**src/rtl/hazard_monitor.sv**
```systemverilog
// Glitch classifier for a single asynchronous net: synchronizes, filters to a stable level,
// and reports sub-MIN_WIDTH excursions as static-1/static-0 hazards. Optional macro: HAZ_TIMESTAMP_EN.
module hazard_monitor #(
   parameter int SYNC_STAGES = 2,
   parameter int MIN_WIDTH   = 4,
   parameter int WID_W       = 4,
   parameter int CNT_W       = 8,
   parameter int TS_W        = 16
) (
   input  logic             clk,
   input  logic             rst_n,
   input  logic             sig_in,
   input  logic             clr,
   output logic             stable_out,
   output logic             evt_valid,
   output logic             evt_type,
   output logic [WID_W-1:0] evt_width,
   output logic [CNT_W-1:0] haz1_cnt,
   output logic [CNT_W-1:0] haz0_cnt,
   output logic             sticky_err,
   output logic [TS_W-1:0]  evt_ts
);

   typedef enum logic {
      ST_STABLE = 1'b0,
      ST_PULSE  = 1'b1
   } state_t;

   localparam logic [WID_W-1:0] RUN_ONE  = WID_W'(1);
   localparam logic [WID_W-1:0] RUN_LAST = WID_W'(MIN_WIDTH - 1);
   localparam logic [CNT_W-1:0] CNT_ONE  = CNT_W'(1);
   localparam logic [CNT_W-1:0] CNT_MAX  = '1;

   logic [SYNC_STAGES-1:0] sync_q, sync_d;
   logic                   s;
   state_t                 state_q, state_d;
   logic                   level_q, level_d;
   logic [WID_W-1:0]       run_q, run_d;
   logic                   evt_valid_q, evt_valid_d;
   logic                   evt_type_q, evt_type_d;
   logic [WID_W-1:0]       evt_width_q, evt_width_d;
   logic [CNT_W-1:0]       haz1_q, haz1_d;
   logic [CNT_W-1:0]       haz0_q, haz0_d;
   logic                   sticky_q, sticky_d;
   logic                   glitch;

   assign s      = sync_q[SYNC_STAGES-1];
   assign sync_d = {sync_q[SYNC_STAGES-2:0], sig_in};

   // A glitch is a return to the accepted level before the deviation was long enough to be accepted.
   assign glitch = (state_q == ST_PULSE) && (s == level_q);

   always_comb begin
      state_d     = state_q;
      level_d     = level_q;
      run_d       = run_q;
      evt_valid_d = 1'b0;
      evt_type_d  = evt_type_q;
      evt_width_d = evt_width_q;
      case (state_q)
         ST_STABLE: begin
            if (s != level_q) begin
               state_d = ST_PULSE;
               run_d   = RUN_ONE;
            end
         end
         ST_PULSE: begin
            if (s != level_q) begin
               if (run_q == RUN_LAST) begin
                  level_d = s;
                  state_d = ST_STABLE;
                  run_d   = '0;
               end else begin
                  run_d = run_q + RUN_ONE;
               end
            end else begin
               evt_valid_d = 1'b1;
               evt_type_d  = level_q;
               evt_width_d = run_q;
               state_d     = ST_STABLE;
               run_d       = '0;
            end
         end
         default: begin
            state_d = ST_STABLE;
            run_d   = '0;
         end
      endcase
   end

   // Clear takes priority over a coincident increment; the event strobe itself is unaffected.
   always_comb begin
      haz1_d   = haz1_q;
      haz0_d   = haz0_q;
      sticky_d = sticky_q | glitch;
      if (clr) begin
         haz1_d   = '0;
         haz0_d   = '0;
         sticky_d = 1'b0;
      end else if (glitch) begin
         if (level_q && (haz1_q != CNT_MAX)) begin
            haz1_d = haz1_q + CNT_ONE;
         end
         if (!level_q && (haz0_q != CNT_MAX)) begin
            haz0_d = haz0_q + CNT_ONE;
         end
      end
   end

   always_ff @(posedge clk or negedge rst_n) begin
      if (!rst_n) begin
         sync_q      <= '0;
         state_q     <= ST_STABLE;
         level_q     <= 1'b0;
         run_q       <= '0;
         evt_valid_q <= 1'b0;
         evt_type_q  <= 1'b0;
         evt_width_q <= '0;
         haz1_q      <= '0;
         haz0_q      <= '0;
         sticky_q    <= 1'b0;
      end else begin
         sync_q      <= sync_d;
         state_q     <= state_d;
         level_q     <= level_d;
         run_q       <= run_d;
         evt_valid_q <= evt_valid_d;
         evt_type_q  <= evt_type_d;
         evt_width_q <= evt_width_d;
         haz1_q      <= haz1_d;
         haz0_q      <= haz0_d;
         sticky_q    <= sticky_d;
      end
   end

   assign stable_out = level_q;
   assign evt_valid  = evt_valid_q;
   assign evt_type   = evt_type_q;
   assign evt_width  = evt_width_q;
   assign haz1_cnt   = haz1_q;
   assign haz0_cnt   = haz0_q;
   assign sticky_err = sticky_q;

`ifdef HAZ_TIMESTAMP_EN
   logic [TS_W-1:0] ts_q, ts_d;
   logic [TS_W-1:0] evt_ts_q, evt_ts_d;

   always_comb begin
      ts_d     = ts_q + TS_W'(1);
      evt_ts_d = evt_ts_q;
      if (glitch) begin
         evt_ts_d = ts_q;
      end
   end

   always_ff @(posedge clk or negedge rst_n) begin
      if (!rst_n) begin
         ts_q     <= '0;
         evt_ts_q <= '0;
      end else begin
         ts_q     <= ts_d;
         evt_ts_q <= evt_ts_d;
      end
   end

   assign evt_ts = evt_ts_q;
`else
   assign evt_ts = '0;
`endif

endmodule
```
**config.mk**
```make
export PLATFORM = ihp-sg13g2
export DESIGN_NAME = hazard_monitor
export DESIGN_NICKNAME = d
export VERILOG_FILES = /design/src/rtl/hazard_monitor.sv
export SDC_FILE = /design/constraint.sdc
export NUM_CORES = 1
export LEC_CHECK = 0
export BUFFER_PORTS_ARGS = -buffer_cell sg13g2_buf_2
export CAP_MARGIN = 20
export CORE_ASPECT_RATIO = 0.6
export CORE_MARGIN = 17
export CORE_UTILIZATION = 40
export DETAILED_ROUTE_END_ITERATION = 7
export SYNTH_ARGS = -nofsm -noshare
export SYNTH_HDL_FRONTEND = slang
export SYNTH_SLANG_ARGS = --single-unit
```
**constraint.sdc**
```tcl
create_clock -name clk -period 1.3 [get_ports clk]
set_clock_uncertainty 0.05 [all_clocks]
set_input_delay 0 -clock clk [delete_from_list [all_inputs] [get_ports clk]]
set_output_delay 0 -clock clk [all_outputs]
set_load 0.02 [all_outputs]
```
# After elaboration in Yosys (flattened, before gate mapping)

Cells that the tools add are included.

Logic and storage cells: 50
Register bits: 31

Equal/unequal tests: 6
Bitwise logic cells: 3
Reductions and logical operators: 11
Add/sub/neg operators: 3
Muxes and demuxes: 17

Operator list:

| kind                                          | number |
|---|---|
| two-way mux 8 bit                             | 6 |
| adder 8 x 1 -> 8 bit, second input constant   | 2 |
| != test 8 bit, second input constant          | 2 |
| two-way mux 4 bit                             | 3 |
| case mux 4 bit (2 select lines)               | 1 |
| two-way mux 1 bit                             | 6 |
| AND reduction 2 bit                           | 3 |
| nonzero test 2 bit                            | 3 |
| adder 4 x 1 -> 4 bit, second input constant   | 1 |
| == test 4 x 2 -> 1 bit, second input constant | 1 |
| logical AND 1 bit                             | 3 |
| AND reduction 3 bit                           | 1 |
| != test 2 bit, second input constant          | 1 |
| NOT 1 bit                                     | 2 |
| case mux 1 bit (2 select lines)               | 1 |
| == test 1 bit                                 | 1 |
| logical NOT 1 bit                             | 1 |
| != test 1 bit                                 | 1 |
| bitwise OR 1 bit                              | 1 |

# Logic depth before layout (Yosys ltp)

Gate-level depths: netlist of run 1.

Depth in word-level cells: 5
Mapped depth: 5
Mapped depth without buffers: 4

# Least setup slack after synthesis of run 1

OpenSTA, ideal clock, no wires.

Path kind: reg-to-reg
Start point: register haz0_q[2] (netlist: haz0_cnt[2])
End point: register haz0_q[6] (netlist: haz0_cnt[6])
Cell stages (with the launch flop): 5
Setup slack: 0.236 ns
Data arrival time: 0.889 ns
Data required time: 1.124 ns
Period minus slack after synthesis: 1.064 ns
Library setup time: 0.126 ns
Path buffers: 0
Cell sequence: dfrbpq_1 nand4_1 nor4_2 and4_1 nor3_1

Longest elaborated chain between the ends: 4

RTL lines:

| element                                                  | line     | RTL |
|---|---|---|
| start: declaration                                       | 43       | `logic [CNT_W-1:0] haz0_q, haz0_d;` |
| start signal: assignment                                 | 131      | `haz0_q <= haz0_d;` |
| adder 8 x 1 -> 8 bit or != test 8 bit (tied branches)    | 105, 104 |  |
| two-way mux 8 bit or logical AND 1 bit (tied branches)   | 104      | `if (!level_q && (haz0_q != CNT_MAX)) begin` |
| two-way mux 8 bit or nonzero test 2 bit (tied branches)  | n/a      |  |
| two-way mux 8 bit or AND reduction 2 bit (tied branches) | n/a      |  |

Parallel ways exist; a longest one is shown, timed or not. The select of a mux whose other input is x is not followed.
A chain may end at the register's enable or synchronous reset.

# Worst setup path in the final report of run 1

Ends and elaborated chain as after synthesis.

==> impl_metrics.csv, run 1 <==
group,metric,value,unit
outcome,outcome,"complete, no violations",
logic_synthesis,syn-cell-area,0.00275,mm^2
power_and_ir_drop,p_sw_frac,0.226,
clock_network,numCtsBuffers,9,
clock_network,htreeDepth,3,
timing,hold_slack,0.144,ns
timing,setup_viol,0,
detailed_routing,initialDrtViolationCount,56,
logic_synthesis,synth_cell_type_count,27,
die,die-height,98.3,um
power_and_ir_drop,ir_drop,0.00908,V
critical_path,end_kind,"flop",
die,initial_core_util,0.427,
power_and_ir_drop,p_switching,563,uW
hold_path,hold_class,"reg2reg",
placement,dpl.hpwl,3660,um
clock_network,tritoncts,"built",
logic_synthesis,synth_seq_cells,31,
clock_network,cts.clk_slew.worst_paths,0.04,ns
global_route,grt_antenna_before_repair,0,
detailed_routing,ant_nets,0,
global_route,overflow,0,
detailed_routing,avgRoutedWirePerCell,23.4,um
logic_synthesis,synth_top_area_share,0.552,
detailed_routing,num_vias,1174,
critical_path,slowest_delay,0.25,ns
global_route,grt_pass1_vias,1241,
detailed_routing,drcViolationCount,0,
logic_synthesis,yosys.area.top_type,"dfrbpq_1",
timing,rsz0062_at_grt,"no",
critical_path,critPathLaunchType,"flop",
flow_run,max_cap_violations,0,
critical_path,slowest_stage,"nor4_2",
detailed_routing,routed_via_density,5.81,
critical_path,critical_path_class,"reg2reg",
placement,gp_congestion,0.502,
power_and_ir_drop,clkPwrFrac,0.190,
timing,fmax,885,MHz
logic_synthesis,netlist_instances,157,
critical_path,r2r-start,"haz0_cnt[2]",
finish,ff_latch_area,0.00152,mm^2
logic_synthesis,synth_seq_area_share,0.552,
finish,layout-drive-gt1-share,0.203,
finish,multi_input_area,0.00102,mm^2
die,core,0.00644,mm^2
logic_synthesis,synth_ff_type,"dfrbpq_1",
clock_network,clock_latency,0.22,ns
finish,diodes,0,
hold_path,hold_start,"sync_q[0]",
power_and_ir_drop,powerDensity,778,mW/mm^2
die,dieArea,0.0139,mm^2
power_and_ir_drop,internal_power,1.93,mW
critical_path,crit_required,1.36,ns
detailed_routing,drtPass1Iterations,4,
logic_synthesis,ys_warn_count,1,
clock_network,numClockSinks,31,
die,tap_cells,0,
clock_network,cts_resized,0,
die,fp.dieW,141,um
timing,slew_headroom,0.903,
finish,layout.nets,207,
clock_network,cts.path.max_buffers,2,
global_route,track_usage,0.0525,
power_and_ir_drop,p_comb_frac,0.176,
power_and_ir_drop,p_leak,218,nW
power_and_ir_drop,seq_power_share,0.633,
critical_path,cp-startpoint,"haz0_cnt[2]",
global_route,grt_pass1_wl,7800,um
timing,setup_tns,0,ns
timing,finalCritPeriodShare,0.869,
logic_synthesis,synth_area_leaders,"dfrbpq_1, mux2_1, buf_1, a21oi_1, nor3_1",
logic_synthesis,ys_top_cells_by_count,"dfrbpq_1, buf_1, nor2_1",
timing,drv_fanout,0,
timing,slew_violations,0,
critical_path,path_max_fanout,6,
global_route,grt_max_degree,9,
critical_path,path_cells,"nand4_1 > nor4_2 > and4_1 > nor3_1",
logic_synthesis,yosysMostFrequentCell,"dfrbpq_1",
finish,area_growth,16.3,%
die,row_count,16,
detailed_routing,drt-total-wl,4740,um
clock_network,cts_root_buf,"buf_4",
finish,fillers,367,
timing,hold_viol_final,0,
placement,port_buffers,27,
logic_synthesis,avgSynthCellArea,17.5,um^2
timing,period_needed,1.13,ns
timing,worst-slew-pin-transition,0.243,ns
critical_path,crit_arrival,1.19,ns
die,ioPinCount,44,
==> state kept, by name, indices dropped and copies added (netlist names) <==
name,flops
stable_out,1
evt_type,1
haz1_cnt,8
haz0_cnt,8
run_q,4
sync_q,2
state_q,1
evt_valid,1
sticky_err,1
evt_width,4
==> placed cells by master (no fill, tap or decap), drive strengths merged, types with 5 or more instances in the layout <==
| cell | instances |
|---|---|
| nor3 | 11 |
| nor2b | 5 |
| o21ai | 8 |
| and3 | 6 |
| buf | 45 |
| mux2 | 8 |
| nor2 | 12 |
| tielo | 16 |
| dfrbpq | 31 |
| nand3 | 9 |
| inv | 10 |
| nand2 | 7 |
| a21oi | 10 |
| nand4 | 5 |
==> worst max-delay path, delay by kind of cell, from the launching register on <==
kind             cells  cell delay (ns)
and+or+nand+nor      4             0.73
DFF                  1             0.24
==> stage by stage <==
| stage | util | setup WS, ns | power, mW | area [um^2] | cells |
|---|---|---|---|---|---|
| global route | 0.497 | 0.0739 | 2.62 | 3200 | 202 |
| detailed placement | 0.468 | 0.201 | 2.03 | 3020 | 189 |
| finish | 0.497 | 0.170 | 2.49 | 3200 | 202 |
| CTS | 0.497 | 0.190 | 2.51 | 3200 | 202 |
| global placement | 0.468 | 0.237 | 2.02 | 3020 | 189 |
| floorplan | - | 0.236 | 1.88 | 2860 | 172 |
==> final timing paths <==
kind                               endpoint  slack, ns  cells after the start
worst max register to register  haz0_cnt[6]       0.17                      4
worst max-delay path            haz0_cnt[6]       0.17                      4
worst min-delay path              sync_q[1]       0.14                      0
min in group asynchronous        stable_out       0.31                      2
worst min register to register    sync_q[1]       0.14                      0
max in group asynchronous          run_q[3]       0.60                      3
==> power groups by stage <==
| stage | logic, mW | registers (mW) | clock network [mW] |
|---|---|---|---|
| final | 0.439 | 1.58 | 0.474 |
| after detailed placement | 0.436 | 1.59 | 0 |
| after CTS | 0.445 | 1.58 | 0.492 |
| after global routing | 0.489 | 1.60 | 0.533 |
| after global placement | 0.436 | 1.58 | 0 |
| after floorplan | 0.254 | 1.63 | 0 |
==> layer usage <==
metal | up-vias | global-route usage | share of wire | routed length [um]
Metal5 | - | 0 | 0 | 0
Metal1 | 623 | - | - | -
Metal3 | 8 | 0.0943 | 0.50 | 2390
Metal2 | 543 | 0.118 | 0.49 | 2310
Metal4 | 0 | 0 | 0.0070 | 33
==> layout make-up <==
| type | instances | share of cell area |
|---|---|---|
| flip-flops and latches | 31 | 0.474 |
| tie cells | 16 | 0.0363 |
| inverters | 9 | 0.0153 |
| clock buffers | 9 | 0.0408 |
| clock inverters | 1 | 0.00170 |
| repair buffers | 39 | 0.112 |
| multi-input cells | 97 | 0.319 |
==> cells by family after synthesis <==
family / synth area share
buffers and inverters: 0.0745
muxes: 0.0534
xor gates and xnor gates: 0.0211
DFF: 0.552
AOI/OAI and AO/OA: 0.0593
other: 0.00264
and+or+nand+nor: 0.237
==> timing repair <==
action | 4_1_cts | 5_1_grt
setup buffers | 0 | 0
hold buffers | 3 | 0
endpoints found under the hold margin | 10 | 0
Note: power is estimated with default switching activity, not from simulation.
==> run 2: changes to the inputs <==
==> constraint.sdc (replaced) <==
create_clock -name clk -period 1.3 [get_ports clk]
set_clock_uncertainty 0.05 [all_clocks]
set_input_delay 0.26 -clock clk [delete_from_list [all_inputs] [get_ports clk]]
set_output_delay 0.26 -clock clk [all_outputs]
set_load 0.02 [all_outputs]
==> run 2 against run 1 <==
  * Routed wire length grew 1.4%
  * Sequential power is essentially flat
  * Clock-buffer cell count is the same
  * Register-to-register slack is essentially flat
  * Critical path type unchanged
  * Largest cell class unchanged
==> impl_metrics.csv, run 2 (synthesis gave the netlist of run 1 again) <==
group,metric,value,unit
detailed_routing,ant_nets,0,
clock_network,clock_latency,0.21,ns
placement,dpl.hpwl,3740,um
global_route,grt_antenna_before_repair,0,
clock_network,cts.clk_slew.worst_paths,0.04,ns
detailed_routing,wl_metal3,2510,um
finish,final_cell_mix,"dfrbpq_1, buf_2, tielo",
power_and_ir_drop,clkPwrFrac,0.188,
placement,gp_congestion,0.502,
detailed_routing,initialDrtViolationCount,81,
critical_path,path_cells,"nand4_1 > nor4_2 > and4_1 > nor3_1",
critical_path,crit_arrival,1.17,ns
timing,slew_violations,0,
critical_path,path_delay_family,"simple AND/OR/NAND/NOR gates",
timing,setup_tns,0,ns
timing,worst-slew-pin-transition,0.270,ns
timing,hold_slack,0.0846,ns
detailed_routing,drt-total-wl,4800,um
clock_network,numClockSinks,31,
finish,fin_cells,199,
placement,port_buffers,27,
detailed_routing,avgRoutedWirePerCell,24.1,um
timing,rsz0062_at_grt,"no",
power_and_ir_drop,p_switching,553,uW
detailed_routing,drcViolationCount,0,
power_and_ir_drop,p_leak,219,nW
finish,area_growth,14.5,%
outcome,outcome,"complete, no violations",
critical_path,critical_path_class,"reg2reg",
global_route,track_usage,0.0534,
clock_network,cts_root_buf,"buf_4",
critical_path,path_max_fanout,6,
critical_path,slowest_stage,"nor4_2",
clock_network,tritoncts,"built",
finish,layout_commonest_cell,"dfrbpq_1",
critical_path,critPathLaunchType,"flop",
detailed_routing,metal2Wirelength,2250,um
die,die-height,98.3,um
critical_path,slowest_delay,0.25,ns
die,core,0.00644,mm^2
critical_path,crit_required,1.34,ns
clock_network,cts_setup_buffers,0,
detailed_routing,num_vias,1170,
clock_network,numCtsBuffers,9,
detailed_routing,metal4_length,43,um
die,row_count,16,
finish,layout.nets,204,
timing,hold_viol_final,0,
die,fp.dieW,141,um
clock_network,htreeDepth,3,
die,tap_cells,0,
die,ioPinCount,44,
global_route,grt_pass1_wl,7920,um
global_route,grt_max_degree,9,
timing,fmax,890,MHz
critical_path,crit_buf_inv,0,
timing,setup_viol,0,
power_and_ir_drop,powerDensity,786,mW/mm^2
power_and_ir_drop,internal_power,1.92,mW
timing,drv_fanout,0,
global_route,grt_pass1_vias,1263,
detailed_routing,drtPass1Iterations,4,
detailed_routing,routed_via_density,5.88,
placement,dp_cells,189,
clock_network,cts.path.max_buffers,2,
power_and_ir_drop,seq_power_share,0.637,
power_and_ir_drop,p_comb_frac,0.175,
global_route,overflow,0,
critical_path,end_kind,"flop",
finish,layout-drive-gt1-share,0.206,
power_and_ir_drop,ir_drop,0.00698,V
clock_network,hold_buffers,0,
hold_path,hold_class,"in2reg",
power_and_ir_drop,p_sw_frac,0.223,
timing,slew_headroom,0.892,
flow_run,max_cap_violations,0,
die,dieArea,0.0139,mm^2
die,initial_core_util,0.427,
timing,period_needed,1.12,ns
clock_network,cts_resized,0,
timing,finalCritPeriodShare,0.865,
finish,diodes,0,
==> run 2: cell count changes in the layout (fill, tap and decap cells not counted), sizes merged <==
cell / previous run / this run
dlygate4sd3: 3 / 0
==> run 2: final timing paths <==
check | endpoint | cells after the start | from | slack, ns
worst max-delay path | haz0_cnt[6] | 4 | haz0_cnt[2] | 0.18
worst min-delay path | sync_q[0] | 1 | sig_in | 0.08
worst max register to register | haz0_cnt[6] | 4 | haz0_cnt[2] | 0.18
worst min register to register | sync_q[1] | 0 | sync_q[0] | 0.14
max in group asynchronous | evt_width[2] | 2 | rst_n | 0.69
min in group asynchronous | stable_out | 1 | rst_n | 0.22
==> run 2: power groups by stage <==
stage	logic [mW]	clock network, mW	registers, mW
finish	0.434	0.467	1.58
global route	0.488	0.529	1.59
CTS	0.440	0.488	1.58
detailed placement	0.437	0	1.59
global placement	0.435	0	1.58
floorplan	0.254	0	1.63
==> run 2: layer usage <==
| metal | vias to the layer above | global-route usage | share of wire |
|---|---|---|---|
| Metal1 | 617 | - | - |
| Metal2 | 544 | 0.121 | 0.47 |
| Metal3 | 9 | 0.0956 | 0.52 |
| Metal4 | 0 | 0 | 0.0090 |
| Metal5 | - | 0 | 0 |
==> run 2: worst register-to-register path: stages, from the launching register on <==
cell and delay, ns:
dfrbpq_1 0.23, nand4_1 0.21, nor4_2 0.25, and4_1 0.22, nor3_1 0.04
==> run 2: cell type report <==
cell class                      count  area [um^2]
Fill cell                         380         3290
Inverter                            9         49.0
Tie cell                           16          116
Sequential cell                    31         1520
Timing Repair Buffer               36          310
Clock buffer                        9          131
Clock inverter                      1         5.44
Multi-Input combinational cell     97         1020
==> run 2: per-stage QoR <==
stage	total power, mW	cell area, um^2	util	setup WS [ns]
after floorplan	1.88	2860	-	0.236
after global placement	2.02	3020	0.468	0.232
after detailed placement	2.03	3020	0.468	0.193
after CTS	2.50	3150	0.489	0.184
after global routing	2.61	3150	0.489	0.0492
final	2.48	3150	0.489	0.176
